### src/rtl/packet_release_ctrl_pkg.sv
// Shared router constants for the output-port release controller: port count, flit width,
// port indices and the per-port FSM state encodings.
package packet_release_ctrl_pkg;

  localparam int NPORT    = 5;
  localparam int TAM_FLIT = 8;
  localparam int NP_REGF  = NPORT * TAM_FLIT;

  localparam logic [2:0] EAST  = 3'd0;
  localparam logic [2:0] WEST  = 3'd1;
  localparam logic [2:0] NORTH = 3'd2;
  localparam logic [2:0] SOUTH = 3'd3;
  localparam logic [2:0] LOCAL = 3'd4;

  localparam logic [1:0] PRC_FREE    = 2'd0;
  localparam logic [1:0] PRC_HEADER  = 2'd1;
  localparam logic [1:0] PRC_SIZE    = 2'd2;
  localparam logic [1:0] PRC_PAYLOAD = 2'd3;

  typedef struct packed {
    logic                tx;
    logic                credit;
    logic [TAM_FLIT-1:0] data;
  } port_in_t;

  function automatic logic grant_in_range(input logic [2:0] idx);
    return idx < 3'(NPORT);
  endfunction

endpackage

### src/rtl/packet_release_ctrl_tracker.sv
// One output port: header/size/payload FSM, payload counter and (with PRC_WATCHDOG_EN)
// an idle watchdog that forces the port free.
module port_packet_tracker
  import packet_release_ctrl_pkg::*;
#(
  parameter int WDOG_CYCLES = 255
) (
  input  logic     i_clk,
  input  logic     i_rst,
  input  logic     i_grant,
  input  port_in_t i_port,
  output logic     o_free,
  output logic     o_release,
  output logic     o_timeout
);

  logic [1:0]          state, state_nxt, state_d;
  logic [TAM_FLIT-1:0] cnt, cnt_nxt;
  logic                xfer, done, wd_hit;

  assign xfer   = i_port.tx & i_port.credit;
  assign o_free = (state == PRC_FREE);

  always_comb begin
    state_nxt = state;
    cnt_nxt   = cnt;
    done      = 1'b0;
    case (state)
      PRC_FREE:   if (i_grant) state_nxt = PRC_HEADER;
      PRC_HEADER: if (xfer) state_nxt = PRC_SIZE;
      PRC_SIZE: begin
        if (xfer) begin
          cnt_nxt = i_port.data;
          if (i_port.data == '0) begin
            state_nxt = PRC_FREE;
            done      = 1'b1;
          end else begin
            state_nxt = PRC_PAYLOAD;
          end
        end
      end
      PRC_PAYLOAD: begin
        if (xfer) begin
          cnt_nxt = cnt - 1'b1;
          if (cnt == TAM_FLIT'(1)) begin
            state_nxt = PRC_FREE;
            done      = 1'b1;
          end
        end
      end
      default: state_nxt = PRC_FREE;
    endcase
  end

`ifdef PRC_WATCHDOG_EN
  localparam int WDW = $clog2(WDOG_CYCLES + 1);
  logic [WDW-1:0] idle;
  logic           tmo;

  // Hit on the cycle the idle count would reach WDOG_CYCLES; a transfer that cycle rescues the port.
  assign wd_hit = (state != PRC_FREE) && !xfer && (idle == WDW'(WDOG_CYCLES - 1));

  always_ff @(posedge i_clk or posedge i_rst) begin
    if (i_rst) begin
      idle <= '0;
      tmo  <= 1'b0;
    end else begin
      if (state == PRC_FREE || xfer || wd_hit) idle <= '0;
      else                                     idle <= idle + 1'b1;
      if (wd_hit) tmo <= 1'b1;
    end
  end

  assign o_timeout = tmo;
`else
  assign wd_hit    = 1'b0;
  assign o_timeout = 1'b0;
`endif

  assign state_d = wd_hit ? PRC_FREE : state_nxt;

  always_ff @(posedge i_clk or posedge i_rst) begin
    if (i_rst) begin
      state     <= PRC_FREE;
      cnt       <= '0;
      o_release <= 1'b0;
    end else begin
      state     <= state_d;
      cnt       <= cnt_nxt;
      o_release <= done | wd_hit;
    end
  end

endmodule

### src/rtl/packet_release_ctrl.sv
// Output-port allocation tracker: one port_packet_tracker per output, plus sticky grant-error
// detection. Optional per-port watchdog compiled under PRC_WATCHDOG_EN.
module packet_release_ctrl
  import packet_release_ctrl_pkg::*;
#(
  parameter int WDOG_CYCLES = 255
) (
  input  logic               i_clk,
  input  logic               i_rst,
  input  logic               i_grant,
  input  logic [2:0]         i_grant_out,
  input  logic [NPORT-1:0]   i_tx,
  input  logic [NPORT-1:0]   i_credit,
  input  logic [NP_REGF-1:0] i_data,
  output logic [NPORT-1:0]   o_free,
  output logic [NPORT-1:0]   o_release,
  output logic               o_grant_err,
  output logic [NPORT-1:0]   o_timeout
);

  logic [NPORT-1:0][TAM_FLIT-1:0] data_v;
  logic [NPORT-1:0]               grant_hit;
  port_in_t [NPORT-1:0]           pin;
  logic                           err_now;

  assign data_v = i_data;

  for (genvar p = 0; p < NPORT; p++) begin : g_port
    assign grant_hit[p] = i_grant && (i_grant_out == 3'(p));
    assign pin[p]       = '{tx: i_tx[p], credit: i_credit[p], data: data_v[p]};

    port_packet_tracker #(.WDOG_CYCLES(WDOG_CYCLES)) u_trk (
      .i_clk     (i_clk),
      .i_rst     (i_rst),
      .i_grant   (grant_hit[p]),
      .i_port    (pin[p]),
      .o_free    (o_free[p]),
      .o_release (o_release[p]),
      .o_timeout (o_timeout[p])
    );
  end

  // A port finishing its packet this cycle is still busy, so a grant to it is an error.
  assign err_now = i_grant && (!grant_in_range(i_grant_out) || |(grant_hit & ~o_free));

  always_ff @(posedge i_clk or posedge i_rst) begin
    if (i_rst)        o_grant_err <= 1'b0;
    else if (err_now) o_grant_err <= 1'b1;
  end

endmodule
### config.mk
export PLATFORM = ihp-sg13g2
export DESIGN_NAME = packet_release_ctrl
export DESIGN_NICKNAME = d
export VERILOG_FILES = /design/src/rtl/packet_release_ctrl_pkg.sv /design/src/rtl/packet_release_ctrl_tracker.sv /design/src/rtl/packet_release_ctrl.sv
export SDC_FILE = /design/constraint.sdc
export NUM_CORES = 1
export LEC_CHECK = 0
export ABC_AREA = 1
export BUFFER_PORTS_ARGS = -buffer_cell sg13g2_buf_4
export CAP_MARGIN = 20
export CORE_AREA = 24 24 140 143
export DETAILED_ROUTE_END_ITERATION = 8
export DIE_AREA = 0 0 164 167
export HOLD_SLACK_MARGIN = 0.1
export PLACE_DENSITY = 0.81
export SKIP_LAST_GASP = 1
export SLEW_MARGIN = 0
export SYNTH_ARGS = -nofsm -noshare
export SYNTH_HDL_FRONTEND = slang
export SYNTH_SLANG_ARGS = --single-unit
### constraint.sdc
create_clock -name i_clk -period 1.7 [get_ports i_clk]
set_input_delay 0.17 -clock i_clk [delete_from_list [all_inputs] [get_ports i_clk]]
set_output_delay 0.17 -clock i_clk [all_outputs]
set_load 0.05 [all_outputs]
Word level (Yosys, flattened, before mapping)
Index checks and enable logic that the tools add are counted.

storage, ports and cells
  bits in registers = 56
  bits of input ports = 56

operators by class
  add/sub/neg operators = 5
  order comparisons = 1
  equal/unequal tests = 49
  mux-type cells = 75
  bitwise gates (word level) = 7
  reduce and logical (&&, ||, !) cells = 35

operator list
  cell                                                   count
  two-way mux 8 bit                                      10
  case mux 8 bit (2 select lines)                        5
  two-way mux 2 bit                                      30
  inequality test 2 x 1 -> 1 bit, second input constant  25
  == test 8 x 1 -> 1 bit, second input constant          5
  logical NOT 8 bit                                      5
  case mux 2 bit (4 select lines)                        5
  subtractor 8 x 1 -> 8 bit, second input constant       5
  AND reduction 5 bit                                    5
  == test 2 bit, second input constant                   10
  two-way mux 1 bit                                      20
  AND reduction 3 bit                                    5
  == test 2 x 1 -> 1 bit, second input constant          5
  logical NOT 2 bit                                      5
  case mux 1 bit (2 select lines)                        5
  nonzero test 2 bit                                     5
  == test 3 x 2 -> 1 bit, second input constant          2
  logical AND 1 bit                                      6
  AND 1 bit                                              5
  AND 5 bit                                              1
  NOT 5 bit                                              1
  OR reduction 5 bit                                     1
  == test 3 x 1 -> 1 bit, second input constant          1
  == test 3 bit, second input constant                   1
  other kinds (4)                                        4

Logic depth before layout (Yosys ltp)
Gate-level depths: netlist (run 1).

  word-level depth = 6
  gate-level depth with buffers = 9
  depth with buffers taken out = 9

By module
From an unflattened synthesis (run 1), not the netlist that was laid out.

unflattened totals
  cells, all modules = 547
  area, all modules = 6,958.0 um^2

by module, submodules not included
  module                                     instances  cells each  area each (um^2)  sequential area each (um^2)
  port_packet_tracker (g_port[0].u_trk ...)  4          105         1,348.1           538.9
  port_packet_tracker (g_port[4].u_trk)      1          99          1,286.4           538.9
  packet_release_ctrl                        1          28          279.4             49.0

Least setup slack after synthesis (run 1)
Ideal clock, no wire load.

  kind = reg2reg
  from = register g_port[4].u_trk.state[0]
  to = register g_port[4].u_trk.state[0]
  arrival = 0.704 ns
  required time = 1.580 ns
  path slack = 0.876 ns
  stages on the path, launching flop included = 8
  path buffers = 1
  cell sequence = dfrbpq_1 buf_16 nor2_2 nand4_1 o21ai_1 nand2_2 nand2_1 nand2_1

between the ends
  longest elaborated chain between the ends = 3

RTL lines
  element                                   RTL line                           RTL
  start: declaration                        packet_release_ctrl_tracker.sv:17  logic [1:0] state, state_nxt, state_d;
  start signal: assignment                  packet_release_ctrl_tracker.sv:88  state <= state_d;
  logical NOT 2 bit (*)                     n/a
  named net g_port[4].u_trk.o_free          packet_release_ctrl_tracker.sv:12  output logic o_free,
  inequality test 2 x 1 -> 1 bit (no line)  n/a
  AND reduction 5 bit (no line)             n/a

The timed path passes the listed nets; every way through them passes the cells marked *.
A chain may end at the register's enable or synchronous reset.

Worst setup path after layout (run 1)
  from = register g_port[0].u_trk.state[0]
  to = register g_port[0].u_trk.cnt[7]

between the ends
  longest elaborated chain between the ends = 3

RTL lines
  element                                                                         RTL line                           RTL
  start: declaration                                                              packet_release_ctrl_tracker.sv:17
  start signal: assignment                                                        packet_release_ctrl_tracker.sv:88
  == test 2 bit                                                                   packet_release_ctrl_tracker.sv:28  case (state)
  inequality test 2 x 1 -> 1 bit (no line) or nonzero test 2 bit (tied branches)  n/a
  AND reduction 3 bit (no line)                                                   n/a
  end signal: assignment                                                          packet_release_ctrl_tracker.sv:89  cnt <= cnt_nxt;
  end: declaration                                                                packet_release_ctrl_tracker.sv:18  logic [TAM_FLIT-1:0] cnt, cnt_nxt;

Parallel ways exist; a longest one is shown, timed or not.

==> results of run 1 <==
==> worst reg2reg max path, delay by kind of cell (launching register included) <==
kind                   cells  stage delay (ps)
AO/OA/AOI/OAI              1               40
buffers and inverters      3              400
flip-flops                 1              220
AND/OR/NAND/NOR            4              380
==> registers in the layout, indices dropped and copies added (netlist names) <==
signal	cells
o_grant_err	1
g_port.u_trk.o_release	5
g_port.u_trk.cnt	40
g_port.u_trk.state	10
==> how the worst min path moves through the flow <==
stage | start | endpoint | slack, ps | depth (start not counted)
floorplan | g_port[1].u_trk.cnt[5] | g_port[1].u_trk.cnt[5] | 270 | 2
global placement | g_port[1].u_trk.cnt[5] | g_port[1].u_trk.cnt[5] | 280 | 2
detailed placement | g_port[1].u_trk.cnt[5] | g_port[1].u_trk.cnt[5] | 290 | 2
CTS | i_grant | o_grant_err | 110 | 3
global route | i_grant | o_grant_err | 110 | 3
finish | i_grant | o_grant_err | 120 | 3
==> cell usage after synthesis (3+ instances only) <==
master    number  area, um^2
nand3_1       27         245
buf_2          6        54.4
nor2_2        16         174
buf_1         15         109
dfrbpq_1      56        2740
buf_8          6         142
nand2b_1      19         172
a22oi_1        3        32.5
inv_2          4        29.0
nand2_1      110         798
nor4_1         6        65.3
nand4_1        7        76.2
o21ai_1       63         572
a21oi_1       42         381
inv_1         73         397
xnor2_1        7         102
nor3_1         9        81.6
nor2_1        44         319
nor2b_1        9        81.6
nand3b_1       3        38.1
nand2_2        8        87.1
==> kinds of logic after synthesis <==
| kind of cell | count (synthesis) | share of synthesized area |
|---|---|---|
| AND/OR/NAND/NOR | 260 | 0.317 |
| AO/OA/AOI/OAI | 109 | 0.146 |
| buffers and inverters | 107 | 0.118 |
| flip-flops | 56 | 0.401 |
| XOR/XNOR | 7 | 0.0149 |
| multiplexers | 1 | 0.00265 |
| other | 1 | 0.00106 |
==> per-layer routing <==
layer,vias up,GRT usage,share of wire
Metal5,-,0,0.00054
Metal4,2,0.00145,0.037
Metal3,99,0.0920,0.39
Metal2,1509,0.178,0.57
Metal1,1905,-,-
==> stage by stage <==
stage / instance area [um^2] / instances / total power, uW
floorplan: 6870 / 545 / 4440
global placement: 7620 / 602 / 4690
detailed placement: 7620 / 602 / 4780
CTS: 7750 / 611 / 5250
global route: 7750 / 611 / 5590
finish: 7750 / 611 / 5240
==> cell usage in the layout (no fill, tap or decap), types with 3 or more instances in the layout <==
| cell | netlist | layout |
|---|---|---|
| o21ai_1 | 63 | 63 |
| nor3_1 | 9 | 9 |
| nor2_2 | 16 | 16 |
| inv_1 | 73 | 73 |
| nor2_1 | 44 | 44 |
| xnor2_1 | 7 | 7 |
| a21oi_1 | 42 | 42 |
| inv_2 | 4 | 4 |
| buf_4 | 0 | 75 |
| nand3b_1 | 3 | 3 |
| nand2_1 | 110 | 110 |
| tielo | 1 | 5 |
| nand3_1 | 27 | 27 |
| a22oi_1 | 3 | 3 |
| dfrbpq_1 | 56 | 56 |
| nor2b_1 | 9 | 9 |
| nand2b_1 | 19 | 19 |
| nor4_1 | 6 | 6 |
| nand4_1 | 7 | 7 |
| buf_1 | 15 | 18 |
| nand2_2 | 8 | 8 |
==> cell type report <==
class	count	share of cell area
Multi-Input combinational cell	377	0.424
Sequential cell	56	0.354
Timing Repair Buffer	85	0.142
Inverter	79	0.0588
Clock buffer	9	0.0169
Tie cell	5	0.00468
==> where the power goes <==
| part | switching, uW | total (uW) | internal [uW] |
|---|---|---|---|
| Clock | 272 | 468 | 196 |
| Combinational | 1150 | 1870 | 722 |
| Sequential | 347 | 2900 | 2550 |
| Total | 1770 | 5240 | 3470 |
==> qor.yml, run 1 <==
run_status:
  outcome: "finished clean"
detailed_routing:
  wire_per_inst_um: 21.4
  wl_metal2_um: 7450
  totalWireLength_um: 13100
  viasPerCell: 5.75
  dr_total_vias: 3515
  antenna_left: 0
  dr_wl_metal3_um: 5120
  drt_iter0_drc: 194
  firstDrtPassIters: 4
  drc: 0
  wl_metal4_um: 490
setup_path:
  crit_chain: "buf_1, nand2_1, inv_2, buf_1, nand2_1, nand2_1, nand2_1, o21ai_1"
  crit_path_frequent_cell: "nand2_1"
  cpPeakStageDelay_ps: 220
  critPathSlowestCell: "dfrbpq_1"
  crit_buf_inv: 3
  cp-endpoint: "g_port[0].u_trk.cnt[7]"
  ff2ff_path_depth: 8
  crit_start: "g_port[0].u_trk.state[0]"
  crit_type: "flip-flop to flip-flop"
  path_depth: 8
  crit_family: "buffers and inverters"
  reg2reg_setup_slack_ps: 550
  start_kind: "flip-flop"
  cp-end-kind: "flip-flop"
  timing.rr.end: "g_port[0].u_trk.cnt[7]"
  path_max_fanout: 8
  timing.rr.start: "g_port[0].u_trk.state[0]"
  required_ps: 1810
  critical_path_arrival_ps: 1260
floorplan:
  start_util: 0.521
  io_pins: 72
  die_w_um: 164
  tapCellCount: 0
  die_area_um2: 27400
  fp-row-count: 30
  dieHeight_um: 167
  core-area_um2: 13100
placed_design:
  place_ws_ps: 565
  port_buffers: 66
  gp_congestion: 0.514
  dp_hpwl_um: 10900
sta:
  worst_slew_margin_rel: 0.905
  fanout_violations: 0
  rsz0062_at_grt: "no"
  period_share: 0.678
  finClkSkew_ps: 5.15
  fin_crit_ps: 1150
  fmax_mhz: 867
  setup_viol: 0
  whs_ps: 119
  hold_violations: 0
  worst_pin_slew_ps: 238
  slew_viol_final: 0
  tns_ps: 0
  layout_setup_ws_ps: 547
synthesis:
  synth.avg_cell_area_um2: 12.6
  syn_inst: 541
  ys_ff_latch: 56
  ys_types: 29
  synth_seq_area_share: 0.401
  yosysWarnings: 1
  synth_flop_cell: "dfrbpq_1"
  syn-cell-area_um2: 6840
final_layout:
  final_util: 0.590
  fill_cells: 763
  final_layout_size_suffix_gt1_frac: 0.175
  seqCellArea_um2: 2740
  synthToLayoutAreaGrowth_pct: 13.3
  antennaDiodeCount: 0
  multiInputGateArea_um2: 3280
  finalNetCount: 669
cts:
  numCtsBuffers: 9
  cts_buffer_depth: 2
  cts_sinks: 56
  cts-resized-gates: 0
  htree_levels: 3
  postCtsSetupRepairBufs: 0
  cts_tree: "done"
  clk_latency_ps: 230
  postCtsHoldBufs: 0
  cts_root_buffer: "buf_4"
  clkTransAtPathRegs_ps: 50
global_route:
  overflow: 0
  globalRouteTotalUtil: 0.0657
  antenna_found_initial: 0
  grt_pass1_vias: 3479
  grt_max_degree: 9
  grt_first_pass_wirelength_um: 21100
power:
  power_density_nw_per_um2: 677
  p_leak_uw: 0.370
  vdd_drop_max_uv: 19000
job:
  maxCapViolCount: 0
min_path:
  hold_class: "input pin to flip-flop"
Power figures use the tool's default switching activity.
==> inputs of run 2 (changes only) <==
PLACE_DENSITY = 0.84   (was 0.81)
clock period = 1 ns   (was 1.7 ns; I/O delays follow)
==> qor.yml, run 2 (synthesis results as in run 1) <==
sta:
  fanout_violations: 0  # unchanged
  setup_viol: 0  # unchanged
  rsz0062_at_grt: "yes"
  worst_slew_margin_rel: 0.901  # -0.00432
  finClkSkew_ps: 4.93  # -0.216 ps
  worst_pin_slew_ps: 249  # +10.8 ps
  slew_viol_final: 0  # unchanged
  fin_crit_ps: 967
  layout_setup_ws_ps: 33.1  # -514 ps
  hold_violations: 0  # unchanged
  period_share: 0.967
  tns_ps: 0  # unchanged
  fmax_mhz: 1030
detailed_routing:
  drc: 0  # unchanged
  dr_total_vias: 3783  # +7.6%
  firstDrtPassIters: 5  # +1
  viasPerCell: 5.87  # +2.1%
  top_layer_used: "Metal5"
  wire_per_inst_um: 21.9  # +2.3%
  drt_iter0_drc: 288  # +48%
  totalWireLength_um: 14100  # +7.8%
  dr_wl_metal3_um: 5540  # +8.2%
  wl_metal2_um: 7770  # +4.3%
  wl_metal4_um: 773  # +58%
  antenna_left: 0  # unchanged
power:
  p_clk_frac: 0.088  # about the same
  p_sw_uw: 3130  # +77%
  p_leak_uw: 0.355  # -4.1%
  comb_power_share: 0.375  # +0.017
  power_density_nw_per_um2: 1120  # +66%
  seqPwrFrac: 0.538  # -0.015
  vdd_drop_max_uv: 20800  # +9.9%
  p_int_uw: 6060  # +75%
  p_sw_frac: 0.341  # +0.00264
final_layout:
  top_register: "g_port.u_trk.cnt"
  final_cells: 644  # +5.4%
  finalNetCount: 702  # +4.9%
  final_util: 0.624  # +0.0335
  final_area_um2: 8180  # +5.7%
  top_regs: "g_port.u_trk.cnt x40, g_port.u_trk.state x10, g_port.u_trk.o_release x5"
  antennaDiodeCount: 0  # unchanged
  synthToLayoutAreaGrowth_pct: 19.7
  largest_reg_flops: 40  # unchanged
  final_cell_mix: "nand2_1, buf_4, inv_1, o21ai_1, dfrbpq_1"
  final_layout_size_suffix_gt1_frac: 0.191  # +0.0159
  final_common_cell: "nand2_1"
setup_path:
  cp-end-kind: "flip-flop"
  path_max_fanout: 2  # -6
  crit_type: "input pin to flip-flop"
  path_depth: 8  # unchanged
  critPathSlowestCell: "dlygate4sd3_1"
  crit_start: "i_data[21]"
  reg2reg_setup_slack_ps: 60  # -490 ps
  cp-endpoint: "g_port[2].u_trk.state[0]"
  crit_chain: "dlygate4sd3_1, buf_4, nor4_1, nand2_1, nand2_1, nand2b_1, nand2_1, nand2_1"
  timing.rr.start: "g_port[0].u_trk.state[0]"
  crit_buf_inv: 2  # -1
  required_ps: 1110  # -700 ps
  ff2ff_path_depth: 8  # unchanged
  crit_path_frequent_cell: "nand2_1"
  crit_family: "simple AND/OR/NAND/NOR gates"
  start_kind: "input pin"
  critical_path_arrival_ps: 1080  # -180 ps
  timing.rr.end: "g_port[0].u_trk.state[0]"
  cpPeakStageDelay_ps: 360  # +140 ps
placed_design:
  place_ws_ps: 59.6  # -505 ps
  placed_area_um2: 7700  # +1.1%
  port_buffers: 66  # unchanged
  dp_hpwl_um: 11200  # +2.3%
  dp_cells: 610  # +1.3%
  gp_congestion: 0.532  # +3.6%
floorplan:
  die_w_um: 164  # unchanged
  core-area_um2: 13100  # unchanged
  fp-row-count: 30  # unchanged
  io_pins: 72  # unchanged
  die_area_um2: 27400  # unchanged
  tapCellCount: 0  # unchanged
  dieHeight_um: 167  # unchanged
  start_util: 0.521  # unchanged
cts:
  cts_root_buffer: "buf_4"
  clkTransAtPathRegs_ps: 50  # about the same
  cts_sinks: 56  # unchanged
  htree_levels: 3  # unchanged
  numCtsBuffers: 9  # unchanged
  cts_tree: "done"
  clk_latency_ps: 230  # about the same
  cts_buffer_depth: 2  # unchanged
global_route:
  grt_first_pass_wirelength_um: 22500  # +6.9%
  overflow: 0  # unchanged
  globalRouteTotalUtil: 0.0693  # +0.00359
  grt_pass1_vias: 3683  # +5.9%
  antenna_found_initial: 0  # unchanged
  grt_max_degree: 9  # unchanged
job:
  maxCapViolCount: 0  # unchanged
min_path:
  hold_class: "input pin to flip-flop"
  holdPathStages: 3  # unchanged
run_status:
  outcome: "finished clean"
-- run 2: cell count changes in the layout (fill, tap and decap cells not counted), moves of 3 or more --
cell           delta
nor2_2            +4
buf_2             +3
dlygate4sd3_1    +14
buf_1            +13
nor2_1            -4
-- run 2: power by group through the flow --
stage / Combinational [uW] / Clock [uW] / Sequential, uW
floorplan: 2800 / 0 / 4740
global route: 3840 / 908 / 5030
global placement: 3120 / 0 / 4920
detailed placement: 3230 / 0 / 4960
CTS: 3280 / 840 / 4920
finish: 3440 / 807 / 4940
-- run 2: how the worst min path moves through the flow --
stage,startpoint,endpoint
floorplan,i_grant,o_grant_err
global placement,i_grant,o_grant_err
detailed placement,i_grant,o_grant_err
CTS,i_data[21],g_port[2].u_trk.cnt[5]
global route,i_data[36],g_port[4].u_trk.cnt[4]
finish,i_data[12],g_port[1].u_trk.cnt[4]
-- run 2: tightest hold or removal path, delay by kind of cell --
family | cells | cell delay, ps
and+or+nand+nor | 1 | 80
AOI/OAI and AO/OA | 1 | 70
buffers and inverters | 1 | 60
-- run 2: layout make-up --
cell class	count	area (um^2)
sequential	56	2750
clock buffer	9	131
fill	718	4930
tie	5	36.3
multi-input combinational	377	3310
inverter	79	459
timing repair buffer	118	1500
-- run 2: repair_timing --
item                                    in CTS  in global routing
hold buffers                                13                  1
setup buffers                                0                 11
endpoints found under the setup margin       0                 24
resized for setup                            0                 11
endpoints found under the hold margin       13                  1
-- run 2: through the flow --
step | power, uW | hold WS (ps)
final | 9190 | 114
after global routing | 9770 | 115
after CTS | 9040 | 101
after detailed placement | 8190 | 281
after global placement | 8040 | 275
after floorplan | 7550 | 197
-- run 2: per-layer routing --
| metal | global-route usage | vias up |
|---|---|---|
| Metal5 | 0 | - |
| Metal4 | 0.00145 | 6 |
| Metal3 | 0.100 | 139 |
| Metal2 | 0.184 | 1673 |
| Metal1 | - | 1965 |
==> inputs of run 3 (changes only) <==
GPL_ROUTABILITY_DRIVEN = 0   (was default)
GPL_TIMING_DRIVEN = 0   (was default)
PLACE_DENSITY = 0.81   (was 0.84)
clock period = 1.1 ns   (was 1 ns; I/O delays follow)
==> qor.yml, run 3 (synthesis results as in run 1) <==
sta:
  fmax_mhz: 960
  slew_viol_final: 0  # unchanged
  whs_ps: 123  # +9.11 ps
  finClkSkew_ps: 8.25  # +3.32 ps
  rsz0062_at_grt: "yes"
  worst_slew_margin_rel: 0.908  # +0.00745
  hold_violations: 0  # unchanged
  worst_pin_slew_ps: 230  # -18.7 ps
  period_share: 0.947
  fanout_violations: 0  # unchanged
  fin_crit_ps: 1040
  setup_viol: 0  # unchanged
final_layout:
  final_cell_mix: "nand2_1, buf_4, inv_1, o21ai_1, dfrbpq_1"
  top_regs: "g_port.u_trk.cnt x40, g_port.u_trk.state x10, g_port.u_trk.o_release x5"
  final_common_cell: "nand2_1"
  antennaDiodeCount: 0  # unchanged
  finalNetCount: 718  # +2.3%
  final_cells: 660  # +2.5%
  synthToLayoutAreaGrowth_pct: 23.2
  largest_reg_flops: 40  # unchanged
  top_register: "g_port.u_trk.cnt"
  final_layout_size_suffix_gt1_frac: 0.206  # +0.0151
setup_path:
  crit_type: "flip-flop to flip-flop"
  crit_path_frequent_cell: "nand2_1"
  required_ps: 1210  # +100 ps
  critPathSlowestCell: "dfrbpq_2"
  crit_chain: "buf_8, buf_4, nand2b_1, buf_2, nand3_1, nor2b_2, nor2_2, nand2_1, nand2_1"
  cp-end-kind: "flip-flop"
  start_kind: "flip-flop"
  path_max_fanout: 8  # +6
  critical_path_arrival_ps: 1150  # +70 ps
  cpPeakStageDelay_ps: 190  # -170 ps
power:
  power_density_nw_per_um2: 1030  # -8.7%
  vdd_drop_max_uv: 15800  # -24%
  p_leak_uw: 0.349  # -1.7%
  power_uw: 8640  # -6.0%
cts:
  numCtsBuffers: 9  # unchanged
  clkTransAtPathRegs_ps: 50  # about the same
  cts_buffer_depth: 2  # unchanged
  htree_levels: 3  # unchanged
  cts_tree: "done"
  cts_root_buffer: "buf_4"
  cts_sinks: 56  # unchanged
  clk_latency_ps: 240  # about the same
global_route:
  metal2_usage: 0.192  # +0.00806
  globalRouteTotalUtil: 0.0690  # -0.000252
  grt_first_pass_wirelength_um: 22300  # -0.96%
  grt_max_degree: 9  # unchanged
  overflow: 0  # unchanged
  grt_pass1_vias: 3633  # -1.4%
  antenna_found_initial: 0  # unchanged
  busiest_layer: "Metal2"
  grtUsagemetal4: 0  # -0.00145
  use_metal3: 0.0941  # -0.00619
floorplan:
  io_pins: 72  # unchanged
  start_util: 0.521  # unchanged
  core-area_um2: 13100  # unchanged
  tapCellCount: 0  # unchanged
  die_area_um2: 27400  # unchanged
  die_w_um: 164  # unchanged
  dieHeight_um: 167  # unchanged
  fp-row-count: 30  # unchanged
detailed_routing:
  wire_per_inst_um: 20.7  # -5.3%
  drc: 0  # unchanged
  firstDrtPassIters: 4  # -1
  dr_total_vias: 3741  # -1.1%
  viasPerCell: 5.67  # -3.5%
  antenna_left: 0  # unchanged
  drt_iter0_drc: 251  # -13%
  totalWireLength_um: 13700  # -2.9%
placed_design:
  dp_hpwl_um: 11300  # +0.96%
  dp_cells: 629  # +3.1%
  port_buffers: 66  # unchanged
min_path:
  hold_class: "input pin to flip-flop"
job:
  maxCapViolCount: 0  # unchanged
run_status:
  outcome: "finished clean"
-- run 3: cell types whose count changed in the layout (fill, tap and decap cells not counted), sizes merged --
cell	delta
dlygate4sd3	-1
buf	+17
-- run 3: layer usage --
metal	share of wire	vias up	wire length (um)
Metal1	-	1994	-
Metal2	0.58	1639	7990
Metal3	0.38	108	5270
Metal4	0.031	0	425
Metal5	0	-	0
-- run 3: where the power goes --
group / internal (uW) / total, uW / switching (uW)
Sequential: 3950 / 4390 / 438
Combinational: 1540 / 3540 / 2000
Clock: 302 / 711 / 409
-- run 3: repair_timing --
| item | 4_1_cts | 5_1_grt |
|---|---|---|
| resized for setup | 4 | 13 |
| setup buffers | 4 | 6 |
| hold buffers | 12 | 1 |
| pin swaps | 1 | 3 |
| hold endpoints to repair | 11 | 1 |
| setup endpoints to repair | 12 | 25 |
-- run 3: final timing paths --
| kind | slack [ps] | depth (start not counted) | to | from |
|---|---|---|---|---|
| min in group asynchronous | 410 | 4 | g_port[3].u_trk.cnt[7] | i_rst |
| worst max register to register | 60 | 9 | g_port[0].u_trk.state[0] | g_port[0].u_trk.state[0] |
| worst min-delay path | 120 | 3 | g_port[1].u_trk.cnt[0] | i_data[8] |
| worst max-delay path | 60 | 9 | g_port[0].u_trk.state[0] | g_port[0].u_trk.state[0] |
| worst min register to register | 290 | 2 | g_port[1].u_trk.cnt[5] | g_port[1].u_trk.cnt[5] |
| max in group asynchronous | 340 | 5 | g_port[4].u_trk.cnt[3] | i_rst |
-- run 3: area by class of cell --
cell class / instances / area [um^2]
Inverter: 79 / 459
Buffer: 27 / 343
Tie cell: 5 / 36.3
Fill cell: 680 / 4690
Clock buffer: 9 / 131
Sequential cell: 56 / 2750
Multi-Input combinational cell: 377 / 3290
Timing Repair Buffer: 107 / 1420
-- run 3: critical path, delay by kind of cell, from the launching register on --
family,cells,cell delay (ps)
buf+inv,3,260
flops,1,190
simple gates,6,470
-- run 3: stage by stage --
step	cell area [um^2]	worst slack, ps	TNS [ps]	util
floorplan	6870	276	0	-
global placement	7830	13.9	0	0.597
global route	8430	-5.02	-12.3	0.642
detailed placement	7960	-98.2	-520	0.607
finish	8430	58.4	0	0.642
CTS	8340	9.02	0	0.636
